--- src/rtl/gate_test_sequencer_if.sv ---
// Board-side signal bundle for the gate self-test sequencer.
// master = sequencer, slave = gate/button side.
interface gate_test_sequencer_if;
  logic       start_btn;
  logic       gate_f;
  logic       gate_a;
  logic       gate_b;
  logic       busy;
  logic       done;
  logic       pass;
  logic [3:0] fail_mask;
  logic [1:0] vec_idx;

  modport master (
    input  start_btn, gate_f,
    output gate_a, gate_b, busy, done,
    output pass, fail_mask, vec_idx
  );

  modport slave (
    output start_btn, gate_f,
    input  gate_a, gate_b, busy, done,
    input  pass, fail_mask, vec_idx
  );
endinterface

--- src/rtl/gate_test_sequencer.sv ---
// Push-button self-test of a 2-input gate: steps all four
// input vectors, samples the output, reports a fail mask.
module gate_test_sequencer #(
  parameter int         SETTLE_CYCLES   = 25000000,
  parameter int         DEBOUNCE_CYCLES = 500000,
  parameter logic [3:0] EXPECT          = 4'b1000
) (
  input  logic                  clk,
  input  logic                  rst,
  gate_test_sequencer_if.master bus
);
  localparam int SW = $clog2(SETTLE_CYCLES);
  localparam int DW = $clog2(DEBOUNCE_CYCLES);
  localparam logic [SW-1:0] SET_LD = SW'(SETTLE_CYCLES - 1);
  localparam logic [DW-1:0] DB_MAX = DW'(DEBOUNCE_CYCLES - 1);

  localparam logic [1:0] IDLE   = 2'd0;
  localparam logic [1:0] SETTLE = 2'd1;
  localparam logic [1:0] SAMPLE = 2'd2;
  localparam logic [1:0] DONE   = 2'd3;

  logic          r_btn_s1, r_btn_s2;
  logic          r_db, r_db_q;
  logic [DW-1:0] r_db_cnt;
  logic          r_f_s1, r_f_s2;
  logic [1:0]    r_state;
  logic [SW-1:0] r_cnt;
  logic [1:0]    r_vec;
  logic [3:0]    r_mask;
  logic          r_a, r_b;
  logic          r_busy, r_done, r_pass;

  logic          w_start;
  logic          w_miss;
  logic [3:0]    w_mask_upd;
  logic [1:0]    w_vec_nx;

  assign w_start    = r_db & ~r_db_q;
  assign w_miss     = r_f_s2 != EXPECT[r_vec];
  assign w_mask_upd = r_mask | (4'(w_miss) << r_vec);
  assign w_vec_nx   = r_vec + 2'd1;

  // Button: 2-FF sync, then level must hold DEBOUNCE_CYCLES to flip
  always_ff @(posedge clk) begin
    if (rst) begin
      r_btn_s1 <= 1'b0;
      r_btn_s2 <= 1'b0;
      r_db     <= 1'b0;
      r_db_q   <= 1'b0;
      r_db_cnt <= '0;
      r_f_s1   <= 1'b0;
      r_f_s2   <= 1'b0;
    end else begin
      r_btn_s1 <= bus.start_btn;
      r_btn_s2 <= r_btn_s1;
      r_db_q   <= r_db;
      r_f_s1   <= bus.gate_f;
      r_f_s2   <= r_f_s1;
      if (r_btn_s2 == r_db) begin
        r_db_cnt <= '0;
      end else if (r_db_cnt == DB_MAX) begin
        r_db     <= r_btn_s2;
        r_db_cnt <= '0;
      end else begin
        r_db_cnt <= r_db_cnt + 1'b1;
      end
    end
  end

  always_ff @(posedge clk) begin
    if (rst) begin
      r_state <= IDLE;
      r_cnt   <= '0;
      r_vec   <= 2'd0;
      r_mask  <= 4'd0;
      r_a     <= 1'b0;
      r_b     <= 1'b0;
      r_busy  <= 1'b0;
      r_done  <= 1'b0;
      r_pass  <= 1'b0;
    end else begin
      unique case (r_state)
        IDLE, DONE: begin
          if (w_start) begin
            r_mask  <= 4'd0;
            r_done  <= 1'b0;
            r_pass  <= 1'b0;
            r_vec   <= 2'd0;
            r_a     <= 1'b0;
            r_b     <= 1'b0;
            r_cnt   <= SET_LD;
            r_busy  <= 1'b1;
            r_state <= SETTLE;
          end
        end
        SETTLE: begin
          if (r_cnt == '0) r_state <= SAMPLE;
          else             r_cnt   <= r_cnt - 1'b1;
        end
        SAMPLE: begin
          r_mask <= w_mask_upd;
          if (r_vec == 2'd3) begin
            r_busy  <= 1'b0;
            r_done  <= 1'b1;
            r_pass  <= (w_mask_upd == 4'd0);
            r_a     <= 1'b0;
            r_b     <= 1'b0;
            r_state <= DONE;
          end else begin
            r_vec   <= w_vec_nx;
            r_a     <= w_vec_nx[1];
            r_b     <= w_vec_nx[0];
            r_cnt   <= SET_LD;
            r_state <= SETTLE;
          end
        end
        default: r_state <= IDLE;
      endcase
    end
  end

  assign bus.gate_a    = r_a;
  assign bus.gate_b    = r_b;
  assign bus.busy      = r_busy;
  assign bus.done      = r_done;
  assign bus.pass      = r_pass;
  assign bus.fail_mask = r_mask;
  assign bus.vec_idx   = r_vec;
endmodule
--- src/flat_wrapper.sv ---
// flat-port wrapper written by rule: the top's interface ports become plain ports
module gate_test_sequencer_flat 
#(
  parameter int         SETTLE_CYCLES   = 25000000,
  parameter int         DEBOUNCE_CYCLES = 500000,
  parameter logic [3:0] EXPECT          = 4'b1000
)
  (clk, rst, bus_start_btn, bus_gate_f, bus_gate_a, bus_gate_b, bus_busy, bus_done, bus_pass, bus_fail_mask, bus_vec_idx);
  gate_test_sequencer_if bus_i ();
  input  logic clk;
  input  logic rst;
  input wire logic [$bits(bus_i.start_btn)-1:0] bus_start_btn;
  input wire logic [$bits(bus_i.gate_f)-1:0] bus_gate_f;
  output wire logic [$bits(bus_i.gate_a)-1:0] bus_gate_a;
  output wire logic [$bits(bus_i.gate_b)-1:0] bus_gate_b;
  output wire logic [$bits(bus_i.busy)-1:0] bus_busy;
  output wire logic [$bits(bus_i.done)-1:0] bus_done;
  output wire logic [$bits(bus_i.pass)-1:0] bus_pass;
  output wire logic [$bits(bus_i.fail_mask)-1:0] bus_fail_mask;
  output wire logic [$bits(bus_i.vec_idx)-1:0] bus_vec_idx;
  assign bus_i.start_btn = bus_start_btn;
  assign bus_i.gate_f = bus_gate_f;
  assign bus_gate_a = bus_i.gate_a;
  assign bus_gate_b = bus_i.gate_b;
  assign bus_busy = bus_i.busy;
  assign bus_done = bus_i.done;
  assign bus_pass = bus_i.pass;
  assign bus_fail_mask = bus_i.fail_mask;
  assign bus_vec_idx = bus_i.vec_idx;
  gate_test_sequencer #(.SETTLE_CYCLES(SETTLE_CYCLES), .DEBOUNCE_CYCLES(DEBOUNCE_CYCLES), .EXPECT(EXPECT)) u_core (.clk(clk), .rst(rst), .bus(bus_i));
endmodule
--- config.mk ---
export PLATFORM = asap7
export DESIGN_NAME = gate_test_sequencer_flat
export DESIGN_NICKNAME = d
export VERILOG_FILES = /design/src/rtl/gate_test_sequencer_if.sv /design/src/rtl/gate_test_sequencer.sv /design/src/flat_wrapper.sv
export SDC_FILE = /design/constraint.sdc
export NUM_CORES = 1
export LEC_CHECK = 0
export ABC_AREA = 1
export ABC_CLOCK_PERIOD_IN_PS = 550
export BUFFER_PORTS_ARGS = -buffer_cell BUFx2_ASAP7_75t_R
export CAP_MARGIN = 40
export CORE_ASPECT_RATIO = 1.1
export CORE_UTILIZATION = 35
export CORNER = WC
export DETAILED_ROUTE_END_ITERATION = 16
export PLACE_DENSITY_LB_ADDON = 0.05
export SLEW_MARGIN = 20
export SYNTH_ARGS = -nofsm -noshare
export SYNTH_HDL_FRONTEND = slang
export SYNTH_SLANG_ARGS = --single-unit
--- constraint.sdc ---
# times in ps, capacitances in fF
create_clock -name clk -period 550 [get_ports clk]
set_input_delay 27.5 -clock clk [delete_from_list [all_inputs] [get_ports clk]]
set_output_delay 27.5 -clock clk [all_outputs]
set_load 10 [all_outputs]
--- asap7_excerpts/config.mk ---
# From asap7/config.mk (excerpt)
# A value set with ?= is a default, which the design's own settings replace.
export DONT_USE_CELLS          = *x1p*_ASAP7* *xp*_ASAP7*
export DONT_USE_CELLS          += SDF* ICG*
export PLACE_DENSITY ?= 0.60
export MIN_ROUTING_LAYER       ?= M2
export MIN_CLK_ROUTING_LAYER   ?= M4
export MAX_ROUTING_LAYER       ?= M7
--- asap7_excerpts/tech.lef ---
# From asap7/lef/asap7_tech_1x_201209.lef (excerpt)
LAYER M1
  TYPE ROUTING ;
  DIRECTION VERTICAL ;
  PITCH 0.036 ;
  WIDTH 0.018 ;
END M1
LAYER M2
  TYPE ROUTING ;
  DIRECTION HORIZONTAL ;
  WIDTH 0.018 ;
  PITCH 0.045 0.036 ;
END M2
LAYER M3
  TYPE ROUTING ;
  DIRECTION VERTICAL ;
  PITCH 0.036 ;
  WIDTH 0.018 ;
END M3
LAYER M4
  TYPE ROUTING ;
  DIRECTION HORIZONTAL ;
  PITCH 0.048 ;
  WIDTH 0.024 ;
END M4
LAYER M5
  TYPE ROUTING ;
  DIRECTION VERTICAL ;
  PITCH 0.048 ;
  WIDTH 0.024 ;
END M5
LAYER M6
  TYPE ROUTING ;
  DIRECTION HORIZONTAL ;
  PITCH 0.064 ;
  WIDTH 0.032 ;
END M6
LAYER M7
  TYPE ROUTING ;
  DIRECTION VERTICAL ;
  PITCH 0.064 ;
  WIDTH 0.032 ;
  TYPE ROUTING ;
  DIRECTION VERTICAL ;
END M7
# From asap7/lef/asap7sc7p5t_28_R_1x_220121a.lef (excerpt)
SITE asap7sc7p5t
  CLASS CORE ;
  SIZE 0.054 BY 0.270 ;
END asap7sc7p5t
--- asap7_excerpts/setRC.tcl ---
# From asap7/setRC.tcl (excerpt)
# Resistance in kohm and capacitance in fF, per um of wire. Final timing uses extracted values instead.
set_layer_rc -layer M2 -resistance 4.62311E-02 -capacitance 1.84542E-01
set_layer_rc -layer M3 -resistance 3.63251E-02 -capacitance 1.53955E-01
set_layer_rc -layer M4 -resistance 2.03083E-02 -capacitance 1.89434E-01
set_layer_rc -layer M5 -resistance 1.93005E-02 -capacitance 1.71593E-01
set_layer_rc -layer M6 -resistance 1.18619E-02 -capacitance 1.76146E-01
set_layer_rc -layer M7 -resistance 1.25311E-02 -capacitance 1.47030E-01
set_wire_rc -signal -resistance 3.23151E-02 -capacitance 1.73323E-01
set_wire_rc -clock -resistance 5.13971E-02 -capacitance 1.44549E-01
--- asap7_excerpts/cells.lib ---
/* An excerpt, not the whole library; the values are those that the flow read. Cells: for some kinds
   of gate, the type with the most total area after synthesis of the first run. It also covers part
   of the worst setup path after layout of the first run. Delay tables are given for some arcs of
   that path. All files have the units and conditions of the first. Other cells, attributes and
   tables are omitted. */
/* asap7/lib/NLDM/asap7sc7p5t_AO_RVT_SS_nldm_211120.lib.gz */
library (asap7sc7p5t_AO_RVT_SS_nldm_211120) {
  delay_model : table_lookup;
  capacitive_load_unit (1,ff);
  leakage_power_unit : "1pW";
  time_unit : "1ps";
  voltage_unit : "1V";
  input_threshold_pct_fall : 50;
  input_threshold_pct_rise : 50;
  nom_temperature : 100;
  nom_voltage : 0.63;
  output_threshold_pct_fall : 50;
  output_threshold_pct_rise : 50;
  slew_lower_threshold_pct_fall : 10;
  slew_lower_threshold_pct_rise : 10;
  slew_upper_threshold_pct_fall : 90;
  slew_upper_threshold_pct_rise : 90;
  operating_conditions (PVT_0P63V_100C) {
    process : 1;
    temperature : 100;
    voltage : 0.63;
  }
  cell (AOI21x1_ASAP7_75t_R) {
    area : 0.11664;
    leakage_power () {
      value : 1808.77;
    }
    pin (Y) {
      direction : output;
      function : "(!A1 * !B) + (!A2 * !B)";
    }
    pin (A1) {
      direction : input;
      capacitance : 1.02945;
    }
    pin (A2) {
      direction : input;
      capacitance : 0.885352;
    }
    pin (B) {
      direction : input;
      capacitance : 1.06635;
    }
  }
}
/* asap7/lib/NLDM/asap7sc7p5t_INVBUF_RVT_SS_nldm_220122.lib.gz */
library (asap7sc7p5t_INVBUF_RVT_SS_nldm_211120) {
  cell (INVx1_ASAP7_75t_R) {
    area : 0.04374;
    leakage_power () {
      value : 707.158;
    }
    pin (Y) {
      direction : output;
      function : "!A";
    }
    pin (A) {
      direction : input;
      capacitance : 0.578766;
    }
  }
}
/* asap7/lib/NLDM/asap7sc7p5t_SEQ_RVT_SS_nldm_220123.lib */
library (asap7sc7p5t_SEQ_RVT_SS_nldm_220123) {
  lu_table_template (delay_template_7x7) {
    variable_1 : input_net_transition;
    variable_2 : total_output_net_capacitance;
  }
  cell (DFFHQNx1_ASAP7_75t_R) {
    area : 0.2916;
    leakage_power () {
      value : 3148.24;
    }
    pin (QN) {
      direction : output;
      function : "IQN";
      timing () {
        related_pin : "CLK";
        timing_sense : non_unate;
        timing_type : rising_edge;
        cell_fall (delay_template_7x7) {
          index_1 ("5, 10, 20, 40, 80, 160, 320");
          index_2 ("0.72, 1.44, 2.88, 5.76, 11.52, 23.04, 46.08");
          values ( \
            "68.9433, 77.2515, 90.3294, 109.369, 140.568, 197.644, 309.42", \
            "70.7562, 79.0601, 92.1511, 111.196, 142.39, 199.458, 311.233", \
            "74.375, 82.6789, 95.7604, 114.813, 145.952, 203.077, 314.854", \
            "81.2066, 89.5065, 102.591, 121.647, 152.842, 209.916, 321.694", \
            "91.8459, 100.137, 113.216, 132.27, 163.476, 220.554, 332.333", \
            "106.723, 115.02, 128.135, 147.19, 178.431, 235.508, 347.295", \
            "127.73, 135.986, 149.019, 168.13, 199.333, 256.593, 368.331" \
          );
        }
      }
    }
    pin (CLK) {
      direction : input;
      capacitance : 0.446638;
    }
    pin (D) {
      direction : input;
      capacitance : 0.524726;
    }
    ff (IQN,IQNN) {
      clocked_on : "CLK";
      next_state : "!D";
    }
  }
}
/* asap7/lib/NLDM/asap7sc7p5t_SIMPLE_RVT_SS_nldm_211120.lib.gz */
library (asap7sc7p5t_SIMPLE_RVT_SS_nldm_211120) {
  lu_table_template (delay_template_7x7_x1) {
    variable_1 : input_net_transition;
    variable_2 : total_output_net_capacitance;
  }
  cell (NAND2x1_ASAP7_75t_R) {
    area : 0.08748;
    leakage_power () {
      value : 1019.9;
    }
    pin (Y) {
      direction : output;
      function : "(!A) + (!B)";
      timing () {
        related_pin : "B";
        timing_sense : negative_unate;
        timing_type : combinational;
        cell_fall (delay_template_7x7_x1) {
          index_1 ("5, 10, 20, 40, 80, 160, 320");
          index_2 ("0.72, 1.44, 2.88, 5.76, 11.52, 23.04, 46.08");
          values ( \
            "9.04854, 12.295, 18.7377, 31.3295, 56.5121, 106.926, 207.685", \
            "10.6959, 13.9157, 20.2713, 32.9274, 58.1465, 108.504, 209.284", \
            "13.6523, 17.3212, 23.6727, 36.3268, 61.5266, 111.892, 212.49", \
            "17.6222, 22.6604, 30.5918, 43.5317, 68.4885, 118.522, 219.377", \
            "22.5577, 29.4689, 40.4363, 56.6554, 82.4762, 132.469, 232.882", \
            "28.3729, 38.0318, 53.0942, 75.6394, 108.877, 159.779, 261.03", \
            "34.65, 47.8183, 68.7592, 99.8869, 144.873, 213.552, 318.866" \
          );
        }
      }
    }
    pin (A) {
      direction : input;
      capacitance : 0.924899;
    }
    pin (B) {
      direction : input;
      capacitance : 0.924444;
    }
  }
  cell (NOR2x1_ASAP7_75t_R) {
    area : 0.08748;
    leakage_power () {
      value : 1352.53;
    }
    pin (Y) {
      direction : output;
      function : "(!A * !B)";
    }
    pin (A) {
      direction : input;
      capacitance : 0.940205;
    }
    pin (B) {
      direction : input;
      capacitance : 0.955654;
    }
  }
}
* The excerpt's cells in the synthesized netlist of the first run
Cells by type:
- DFFHQNx1 | number 63, total area 18.371 um^2
- NAND2x1 | number 98, total area 8.573 um^2
- NOR2x1 | number 59, total area 5.161 um^2
- AOI21x1 | number 34, total area 3.966 um^2
- INVx1 | number 74, total area 3.237 um^2
- types not in the excerpt (19) | number 154, total area 16.723 um^2
- total | number 482, total area 56.031 um^2

* Worst setup path after layout of the first run, arc by arc
Extracted parasitics: loads include the wires, and delays are computed at the effective capacitance, not at the whole load.
Start of the path: path type register to register, launch clock arrival 91.6 ps
Arc by arc:
- DFFHQNx1 | pins CLK to QN, edges rise to fall, input wire delay 0.0 ps, input transition 34.4 ps, fanout 4, load 3.47 fF, cell delay 104.4 ps
- NAND2x1 | pins A to Y, edges fall to rise, input wire delay 0.3 ps, input transition 61.6 ps, fanout 3, load 3.00 fF, cell delay 50.4 ps
- NOR2x1 | pins A to Y, edges rise to fall, input wire delay 0.5 ps, input transition 61.5 ps, fanout 4, load 3.50 fF, cell delay 46.2 ps
- NAND2x1 | pins A to Y, edges fall to rise, input wire delay 0.2 ps, input transition 51.8 ps, fanout 3, load 3.23 fF, cell delay 48.4 ps
- NOR3x1 | pins C to Y, edges rise to fall, input wire delay 0.5 ps, input transition 62.4 ps, fanout 4, load 3.01 fF, cell delay 48.7 ps
- AOI21x1 | pins A2 to Y, edges fall to rise, input wire delay 0.3 ps, input transition 52.2 ps, fanout 1, load 0.68 fF, cell delay 24.1 ps
- BUFx3 | pins A to Y, edges rise to rise, input wire delay 0.1 ps, input transition 28.8 ps, fanout 21, load 24.74 fF, cell delay 79.6 ps
- NAND2x1 | pins B to Y, edges rise to fall, input wire delay 4.3 ps, input transition 131.0 ps, fanout 1, load 1.12 fF, cell delay 31.1 ps
- AOI21x1 | pins A1 to Y, edges fall to rise, input wire delay 0.1 ps, input transition 38.4 ps, fanout 1, load 0.77 fF, cell delay 21.6 ps
At the end point: arrival 552.6 ps, required time 618.6 ps, slack 66.1 ps

==> key figures, run 1 <==
STA
  • Skew final: 6.57 ps
  • Setup violators final: 0
  • Final count of pins violating max slew: 0
  • RSZ-0062 raised after global routing: false
  • Slew @ Worst Pin: 131 ps
  • Final setup margin: between 60 and 70 ps
  • Total Neg Setup Slack: 0 ps
  • Max Clock Freq: 2070 MHz
  • Count of endpoints failing hold in the final timing report: 0
  • Post-layout min period: 484 ps
  • Hold WS: 8.67 ps
  • Remaining max-slew budget at the tightest pin: 0.590
  • Fin crit share: 0.880

Routing
  • Antenna Nets Post-Route: 0
  • Vias: 3673
  • Average wire per standard cell: 1.62 µm
  • Number of vias per cell: between 6 and 7
  • DRT iter0 DRCs: 36
  • Drt first pass iters: 2
  • Residual DRC count: 0
  • Detailed-route wire length: 992 µm

Die
  • Vertical die dimension: 15.3 µm
  • Die Outline Area: 215 µm²
  • Cell Rows: 48
  • Area of the core region: around 160 µm²
  • Die Span X: 14.1 µm
  • Count of pins on the block boundary: 15
  • Initial core utilization: 0.361

Place
  • GP Congestion: 0.503
  • Placement-stage cell area: 59.5 µm²
  • Number of placed instances with taps included: around 600
  • Worst slack at placement: 64.5 ps
  • Final HPWL from detailed placement: 724 µm
  • Count of buffers inserted at the top-level ports: 14

Setup path
  • Worst reg2reg path startpoint: u_core.r_cnt[16]
  • Worst-path fanout max: 21
  • Kind of launch point of the worst setup path: register
  • First element of the critical path: u_core.r_cnt[16]
  • Required time at the endpoint of the critical path: 619 ps
  • Type of the worst setup path: reg2reg
  • Kind of end point of the critical path: register
  • WP data arrival: 553 ps

Pwr
  • Combinational share of power: 0.637
  • Internal power: 0.385 mW
  • Largest vdd supply drop: 2.83 mV
  • Cell leakage power: 750 nW
  • Pwr/cell area: roughly 12000 nW/µm²
  • Clock power share: 0.135
  • Total net switching power: 0.362 mW
  • Total Power: 0.748 mW
  • Share of power burned in registers: 0.228
  • Switching power as a share of total power: 0.484

Finish
  • Share of cells above drive strength 1: 0.186
  • Synthesis-to-layout area growth: 11.5%
  • Design area: approximately 62 µm²
  • Footprint of the multi-input gates: 33.4 µm²
  • Layout net count: slightly above 500
  • FF+latch area: 18.4 µm²
  • Number of cells in the finished layout apart from fillers: between 600 and 700
  • Ant. Diodes: 0
  • Final core utilization: 0.402
  • Fillcell total: 807

Synth
  • Most common flop cell mapped by yosys: DFFHQNx1_ASAP7_75t_R
  • Area contributors post-synth: DFFHQNx1_ASAP7_75t_R, NAND2x1_ASAP7_75t_R, NOR2x1_ASAP7_75t_R, AOI21x1_ASAP7_75t_R, INVx1_ASAP7_75t_R
  • Synthesis-stage register bit count: 63
  • Synthesized area: ~56 µm²
  • Library cells used by synthesis: 24
  • Biggest area consumer among synthesized cells: DFFHQNx1_ASAP7_75t_R
  • Cell count after synthesis: 482
  • Commonest cells post-synth: NAND2x1_ASAP7_75t_R, INVx1_ASAP7_75t_R, DFFHQNx1_ASAP7_75t_R
  • Share of the synthesized area in the top cell type: 0.328
  • Async SR Flop Fraction: 0
  • Number of warnings reported in the yosys synthesis log: 1
  • Avg Inst Size Synth: between 0.1 and 0.15 µm²
  • Post-synthesis sequential area ratio: 0.328
  • Synth Net Count: 486
  • Most frequent cell after synthesis: NAND2x1_ASAP7_75t_R

Clock network
  • Clock tree from TritonCTS: done
  • Sink count of the clock tree: 63
  • Buffer levels on the longest clock path: 2
  • Gates resized, CTS repair: 0
  • Clock transition at the registers of the reported paths: 34 ps
  • Number of buffers inserted by post-CTS setup repair: 0
  • Root Driver: BUFx4_ASAP7_75t_R
  • Clock Latency Late Sink: between 90 and 100 ps
  • Number of clock buffers inserted by TritonCTS: 9
  • Number of hold buffers added after CTS: 6
  • Maximum level of the CTS H-tree: 3

Hold path
  • Startpoint of the lowest-slack hold path: rst
  • Class of the tightest hold or removal check: in2reg

GRT
  • Wire length of the first global-routing pass: roughly 1700 µm
  • Overflow after GRT: 0
  • Pin count of the biggest net entering global routing: 24
  • Via count of the first global-routing pass: 3569
  • GR Util All Layers: 0.0620

Run status
  • Outcome: complete, no violations

Flow run
  • MaxCap Viol Count: 0
-- area by class of cell --
class,instances,area share
multi-input cells,333,0.534
flip-flops and latches,63,0.294
inverters,75,0.0528
well taps,96,0.0448
repair buffers,29,0.0385
clock buffers,12,0.0320
clock inverters,3,0.00350
-- flip-flops by register name, indices dropped and copies added, names as in the netlist, 2 cells and up --
signal / flops
u_core.r_cnt: 25
u_core.r_db_cnt: 19
u_core.bus.fail_mask: 4
u_core.bus.vec_idx: 2
u_core.r_state: 2
-- power groups by stage --
| stage | Sequential (mW) | Clock (mW) | Combinational, mW |
|---|---|---|---|
| floorplan | 0.172 | 0 | 0.436 |
| global placement | 0.175 | 0 | 0.480 |
| detailed placement | 0.176 | 0 | 0.480 |
| CTS | 0.171 | 0.103 | 0.482 |
| global route | 0.173 | 0.106 | 0.507 |
| finish | 0.170 | 0.101 | 0.477 |
-- final timing paths --
| path | to | slack, ps | cells past startpoint |
|---|---|---|---|
| max | u_core.r_cnt[7] | 66 | 8 |
| min | u_core.r_db_cnt[3] | 9 | 4 |
| max reg2reg | u_core.r_cnt[7] | 66 | 8 |
| min reg2reg | u_core.r_btn_s2 | 72 | 1 |
-- kinds of logic after synthesis --
group / share of synthesized area
xor gates and xnor gates: 0.0286
DFF: 0.328
and+or+nand+nor: 0.408
buffers and inverters: 0.0765
AOI/OAI and AO/OA: 0.159
-- layout by cell type, fill, tap and decap left out --
cell type / netlist / routed
AND4x1_ASAP7_75t_R: 8 / 8
NAND2x2_ASAP7_75t_R: 5 / 5
XOR2x2_ASAP7_75t_R: 9 / 9
NAND3x1_ASAP7_75t_R: 9 / 9
BUFx6f_ASAP7_75t_R: 0 / 2
OR3x1_ASAP7_75t_R: 3 / 3
NOR3x1_ASAP7_75t_R: 4 / 4
INVx2_ASAP7_75t_R: 1 / 1
AND3x1_ASAP7_75t_R: 27 / 27
XNOR2x2_ASAP7_75t_R: 1 / 1
INVx3_ASAP7_75t_R: 0 / 3
BUFx4_ASAP7_75t_R: 0 / 9
NAND2x1_ASAP7_75t_R: 98 / 98
AOI21x1_ASAP7_75t_R: 34 / 34
BUFx24_ASAP7_75t_R: 0 / 2
BUFx2_ASAP7_75t_R: 10 / 25
BUFx10_ASAP7_75t_R: 0 / 2
OA21x2_ASAP7_75t_R: 8 / 8
OAI21x1_ASAP7_75t_R: 22 / 22
AOI211x1_ASAP7_75t_R: 2 / 2
NOR2x2_ASAP7_75t_R: 3 / 3
NOR2x1_ASAP7_75t_R: 59 / 59
AND4x2_ASAP7_75t_R: 1 / 1
INVx1_ASAP7_75t_R: 74 / 74
AO21x1_ASAP7_75t_R: 14 / 14
DFFHQNx1_ASAP7_75t_R: 63 / 63
BUFx3_ASAP7_75t_R: 0 / 1
OR4x1_ASAP7_75t_R: 2 / 2
AND2x2_ASAP7_75t_R: 24 / 24
-- critical path: stages (launching register included) --
cell,delay [ps]
DFFHQNx1_ASAP7_75t_R,104
NAND2x1_ASAP7_75t_R,50
NOR2x1_ASAP7_75t_R,46
NAND2x1_ASAP7_75t_R,48
NOR3x1_ASAP7_75t_R,49
AOI21x1_ASAP7_75t_R,24
BUFx3_ASAP7_75t_R,80
NAND2x1_ASAP7_75t_R,31
AOI21x1_ASAP7_75t_R,22
-- metal layers --
layer / wire length (µm) / GRT usage
M2: 442 / 0.143
M3: 485 / 0.121
M4: 34 / 0.0127
M5: 30 / 0.0251
M6: 0 / 0
M7: 0 / 0
(Power assumes the default switching activity.)
==> run 2, diff against run 1 <==
- CORE_UTILIZATION: 35 -> 62
==> key figures, run 2 (synthesis gave the netlist of run 1 again) <==
Run status
  • Outcome: complete, no violations

Routing
  • Antenna Nets Post-Route: 0
  • Drt first pass iters: 2
  • DRT iter0 DRCs: 61
  • Average wire per standard cell: roughly 1.5 µm
  • Vias: 3700
  • Residual DRC count: 0
  • Number of vias per cell: 6.30
  • Detailed-route wire length: ~880 µm

GRT
  • GRT M2 Usage: 0.189
  • Via count of the first global-routing pass: 3650
  • M4 Use GR: 0.0204
  • M3 track utilization from global routing: 0.184
  • Pin count of the biggest net entering global routing: 22
  • Wire length of the first global-routing pass: 1550 µm
  • Overflow after GRT: 0
  • Most crowded layer after global routing: M2
  • GR Util All Layers: 0.0869

Pwr
  • Cell leakage power: 746 nW
  • Switching power as a share of total power: 0.479
  • Largest vdd supply drop: 5.45 mV
  • Share of power burned in registers: 0.227
  • Internal power: 0.388 mW
  • Clock power share: 0.140
  • Combinational share of power: 0.633
  • Pwr/cell area: 12100 nW/µm²
  • Total net switching power: 0.358 mW

Place
  • Count of buffers inserted at the top-level ports: 14
  • Final HPWL from detailed placement: around 650 µm
  • GP Congestion: 0.534
  • Number of placed instances with taps included: 563

Finish
  • Ant. Diodes: 0
  • Largest reg by FF count: u_core.r_cnt
  • Number of cells in the finished layout apart from fillers: around 600
  • FF+latch area: 18.4 µm²
  • Most common cell after layout, fill and taps aside: NAND2x1_ASAP7_75t_R
  • Share of cells above drive strength 1: 0.188
  • Flip-flop count of the largest register, all copies and words added: 25
  • Commonest cells after routing, fill and taps aside: NAND2x1_ASAP7_75t_R, INVx1_ASAP7_75t_R, DFFHQNx1_ASAP7_75t_R, NOR2x1_ASAP7_75t_R, BUFx2_ASAP7_75t_R
  • Layout net count: 515
  • Synthesis-to-layout area growth: 10.0%
  • Footprint of the multi-input gates: 33.4 µm²
  • Fillcell total: approximately 520

Clock network
  • Buffer levels on the longest clock path: 2
  • Clock Latency Late Sink: 97 ps
  • Gates resized, CTS repair: 0
  • Root Driver: BUFx2_ASAP7_75t_R
  • Clock transition at the registers of the reported paths: 53 ps
  • Number of clock buffers inserted by TritonCTS: 9
  • Sink count of the clock tree: 63
  • Clock tree from TritonCTS: done
  • Maximum level of the CTS H-tree: 3

Setup path
  • CP Buf/Inv Count: 4
  • WP data arrival: approximately 560 ps
  • Crit-path leading delay family: buffers and inverters
  • Type of the worst setup path: reg2reg
  • Critical path's most frequent cell: OAI21x1_ASAP7_75t_R
  • Kind of launch point of the worst setup path: register
  • Required time at the endpoint of the critical path: 619 ps
  • CP cell instances: INVx1 -> NOR2x1 -> INVx2 -> OAI21x1 -> OAI21x1 -> INVx1 -> OAI21x1 -> BUFx3 -> NAND2x1 -> AOI21x1
  • Kind of end point of the critical path: register
  • Crit path largest cell delay: 101 ps
  • Slowest library cell on the worst path: DFFHQNx1_ASAP7_75t_R
  • Worst-path fanout max: 13

STA
  • Setup violators final: 0
  • Slew @ Worst Pin: 208 ps
  • Skew final: 9.43 ps
  • RSZ-0062 raised after global routing: false
  • Final count of pins violating max slew: 0
  • Count of endpoints failing hold in the final timing report: 0
  • Remaining max-slew budget at the tightest pin: 0.349
  • Fin crit share: 0.895
  • Post-layout min period: 492 ps
  • Total Neg Setup Slack: 0 ps
  • Max Clock Freq: about 2000 MHz

Die
  • Vertical die dimension: around 12 µm
  • Cell Rows: 36
  • Count of pins on the block boundary: 15
  • Initial core utilization: 0.639
  • Area of the core region: 87.7 µm²
  • Die Span X: 11.1 µm
  • Die Outline Area: 132 µm²

Flow run
  • MaxCap Viol Count: 0

Hold path
  • Class of the tightest hold or removal check: in2reg
-- run 2: path summary, 6_finish.rpt --
| check | startpoint | endpoint | slack [ps] | cells past startpoint |
|---|---|---|---|---|
| min | rst | u_core.r_db_cnt[3] | 20 | 5 |
| max reg2reg | u_core.r_state[0] | u_core.r_cnt[0] | 58 | 10 |
| min reg2reg | u_core.r_btn_s1 | u_core.r_btn_s2 | 68 | 1 |
| max | u_core.r_state[0] | u_core.r_cnt[0] | 58 | 10 |
-- run 2: area by class of cell --
| class | instances | area share |
|---|---|---|
| Clock buffer | 14 | 0.0364 |
| Clock inverter | 1 | 0.00166 |
| Inverter | 75 | 0.0537 |
| Multi-Input combinational cell | 333 | 0.541 |
| Sequential cell | 63 | 0.298 |
| Tap cell | 72 | 0.0341 |
| Timing Repair Buffer | 29 | 0.0348 |
-- run 2: repair_timing --
item | CTS | global route
setup buffers | 0 | 0
hold buffers | 7 | 2
hold endpoints to repair | 8 | 2
-- run 2: worst min-delay path, delay by kind of cell --
kind | cells | cell delay (ps)
and+or+nand+nor | 2 | 46
buffers and inverters | 3 | 72
-- run 2: layer usage --
metal	wire length (µm)	part of all wire
M2	366	0.41
M3	450	0.51
M4	44	0.050
M5	22	0.025
M6	0	0
M7	0	0
-- run 2: metrics by stage --
stage	utilization	total power, mW	hold slack (ps)	setup slack, ps	cell area, µm²
after global routing	0.703	0.777	17.2	35.1	61.6
after CTS	0.702	0.748	0.883	57.4	61.5
after floorplan	-	0.607	38.5	108	56.0
after detailed placement	0.669	0.646	64.8	71.7	58.6
final	0.703	0.746	20.3	57.9	61.6
after global placement	0.669	0.642	64.4	75.9	58.6
-- run 2: power groups by stage --
stage	Sequential (mW)	Combinational, mW	Clock [mW]
final	0.170	0.472	0.105
after global routing	0.172	0.497	0.108
after CTS	0.170	0.474	0.105
after detailed placement	0.175	0.471	0
after global placement	0.175	0.467	0
after floorplan	0.172	0.436	0
==> run 3, diff against run 2 <==
==> constraint.sdc (replaced) <==
# times in ps, capacitances in fF
create_clock -name clk -period 550 [get_ports clk]
set_input_delay 82.5 -clock clk [delete_from_list [all_inputs] [get_ports clk]]
set_output_delay 82.5 -clock clk [all_outputs]
set_load 10 [all_outputs]
==> key figures, run 3 (synthesis gave the netlist of run 1 again) <==
Finish
  • Commonest cells after routing, fill and taps aside: NAND2x1_ASAP7_75t_R, INVx1_ASAP7_75t_R, DFFHQNx1_ASAP7_75t_R, NOR2x1_ASAP7_75t_R, AOI21x1_ASAP7_75t_R
  • Fillcell total: 511
  • Number of cells in the finished layout apart from fillers: 582
  • Ant. Diodes: 0
  • Most common cell after layout, fill and taps aside: NAND2x1_ASAP7_75t_R
  • Layout net count: 509
  • Largest reg by FF count: u_core.r_cnt
  • Flip-flop count of the largest register, all copies and words added: 25
  • Share of cells above drive strength 1: 0.178
  • Synthesis-to-layout area growth: 8.25%

Place
  • Number of placed instances with taps included: around 560
  • Count of buffers inserted at the top-level ports: 14
  • Final HPWL from detailed placement: 651 µm
  • GP Congestion: between 0.5 and 0.6

Die
  • Initial core utilization: 0.639
  • Count of pins on the block boundary: 15
  • Die Span X: approximately 11 µm
  • Vertical die dimension: 12.0 µm
  • Die Outline Area: around 130 µm²
  • Cell Rows: 36
  • Area of the core region: about 88 µm²

Clock network
  • Gates resized, CTS repair: 0
  • Maximum level of the CTS H-tree: 3
  • Clock tree from TritonCTS: done
  • Clock transition at the registers of the reported paths: 58 ps
  • Number of clock buffers inserted by TritonCTS: 9
  • Number of buffers inserted by post-CTS setup repair: 0
  • Buffer levels on the longest clock path: 2
  • Clock Latency Late Sink: approximately 100 ps
  • Root Driver: BUFx2_ASAP7_75t_R
  • Sink count of the clock tree: 63

GRT
  • Via count of the first global-routing pass: 3620
  • GR Util All Layers: 0.0873
  • Overflow after GRT: 0
  • Pin count of the biggest net entering global routing: 22
  • Wire length of the first global-routing pass: 1550 µm

STA
  • Total Neg Setup Slack: 0 ps
  • Setup violators final: 0
  • RSZ-0062 raised after global routing: false
  • Final count of pins violating max slew: 0
  • Post-layout min period: approximately 500 ps
  • Count of endpoints failing hold in the final timing report: 0
  • Slew @ Worst Pin: 210 ps
  • Skew final: 10.2 ps
  • Fin crit share: 0.903
  • Max Clock Freq: approximately 2000 MHz
  • Remaining max-slew budget at the tightest pin: 0.343

Setup path
  • Kind of launch point of the worst setup path: register
  • WP data arrival: 569 ps
  • Crit-path leading delay family: simple AND/OR/NAND/NOR gates
  • CP cell instances: NAND2x1 -> NOR2x2 -> NAND2x2 -> NOR2x2 -> NAND2x1 -> OAI21x1 -> BUFx3 -> NAND2x1 -> AOI21x1
  • Crit path largest cell delay: 115 ps
  • Worst-path fanout max: 13
  • Required time at the endpoint of the critical path: a little over 600 ps
  • Critical path's most frequent cell: NAND2x1_ASAP7_75t_R
  • Kind of end point of the critical path: register
  • CP Buf/Inv Count: 1
  • Type of the worst setup path: reg2reg
  • Slowest library cell on the worst path: DFFHQNx1_ASAP7_75t_R

Routing
  • Post-route M2 wirelength: roughly 370 µm
  • Average wire per standard cell: 1.51 µm
  • Antenna Nets Post-Route: 0
  • Detailed-route wire length: approximately 880 µm
  • Drt first pass iters: 3
  • Routed wire length on M3: 449 µm
  • Vias: 3625
  • DRT iter0 DRCs: just over 70
  • Residual DRC count: 0
  • Length of routed M4 wiring: 40 µm
  • Number of vias per cell: 6.23

Pwr
  • Cell leakage power: 726 nW
  • Largest vdd supply drop: 4.63 mV
  • Pwr/cell area: 12000 nW/µm²

Run status
  • Outcome: complete, no violations

Hold path
  • Class of the tightest hold or removal check: in2reg

Flow run
  • MaxCap Viol Count: 0
==> run 3: changes by cell type in the layout (fill, tap and decap cells not counted), sizes merged <==
| cell | change |
|---|---|
| INV | +3 |
| BUF | -8 |
==> run 3: area by class of cell <==
class | instances | area [µm²] | area share
Multi-Input combinational cell | 333 | 33.4 | 0.550
Clock inverter | 4 | 0.394 | 0.00649
Tap cell | 72 | 2.10 | 0.0346
Sequential cell | 63 | 18.4 | 0.303
Inverter | 75 | 3.30 | 0.0543
Timing Repair Buffer | 23 | 1.71 | 0.0281
Clock buffer | 12 | 1.41 | 0.0233
==> run 3: path summary, 6_finish.rpt <==
kind / start / to / slack [ps] / cells after the start
min reg2reg: u_core.r_btn_s1 / u_core.r_btn_s2 / 71 / 1
max: u_core.r_cnt[3] / u_core.r_cnt[9] / 53 / 9
min: rst / u_core.bus.gate_b / 9 / 2
max reg2reg: u_core.r_cnt[3] / u_core.r_cnt[9] / 53 / 9
==> run 3: metrics by stage <==
stage	total power [mW]	utilization	area (µm²)	worst slack [ps]	hold WS, ps
detailed placement	0.648	0.670	58.7	66.7	72.8
global route	0.756	0.692	60.7	30.1	0.0939
floorplan	0.607	-	56.0	108	71.7
CTS	0.728	0.691	60.6	54.9	0.394
global placement	0.642	0.670	58.7	75.5	72.2
finish	0.726	0.692	60.7	53.1	9.13
==> run 3: timing repair <==
item,CTS,global route
endpoints found under the setup margin,0,0
endpoints found under the hold margin,1,1
hold buffers,1,1
==> run 3: where the power goes <==
group | total [mW] | internal (mW) | switching [mW]
Clock | 0.0826 | 0.0393 | 0.0432
Combinational | 0.474 | 0.180 | 0.294
Sequential | 0.170 | 0.144 | 0.0254
==> run 3: per-layer routing <==
layer / part of all wire / up-vias / global-route usage
M4: 0.046 / 22 / 0.0198
M5: 0.027 / 0 / 0.0306
M6: 0 / 0 / 0
M7: 0 / - / 0
M3: 0.51 / 92 / 0.178
M2: 0.42 / 1955 / 0.196
M1: - / 1556 / -
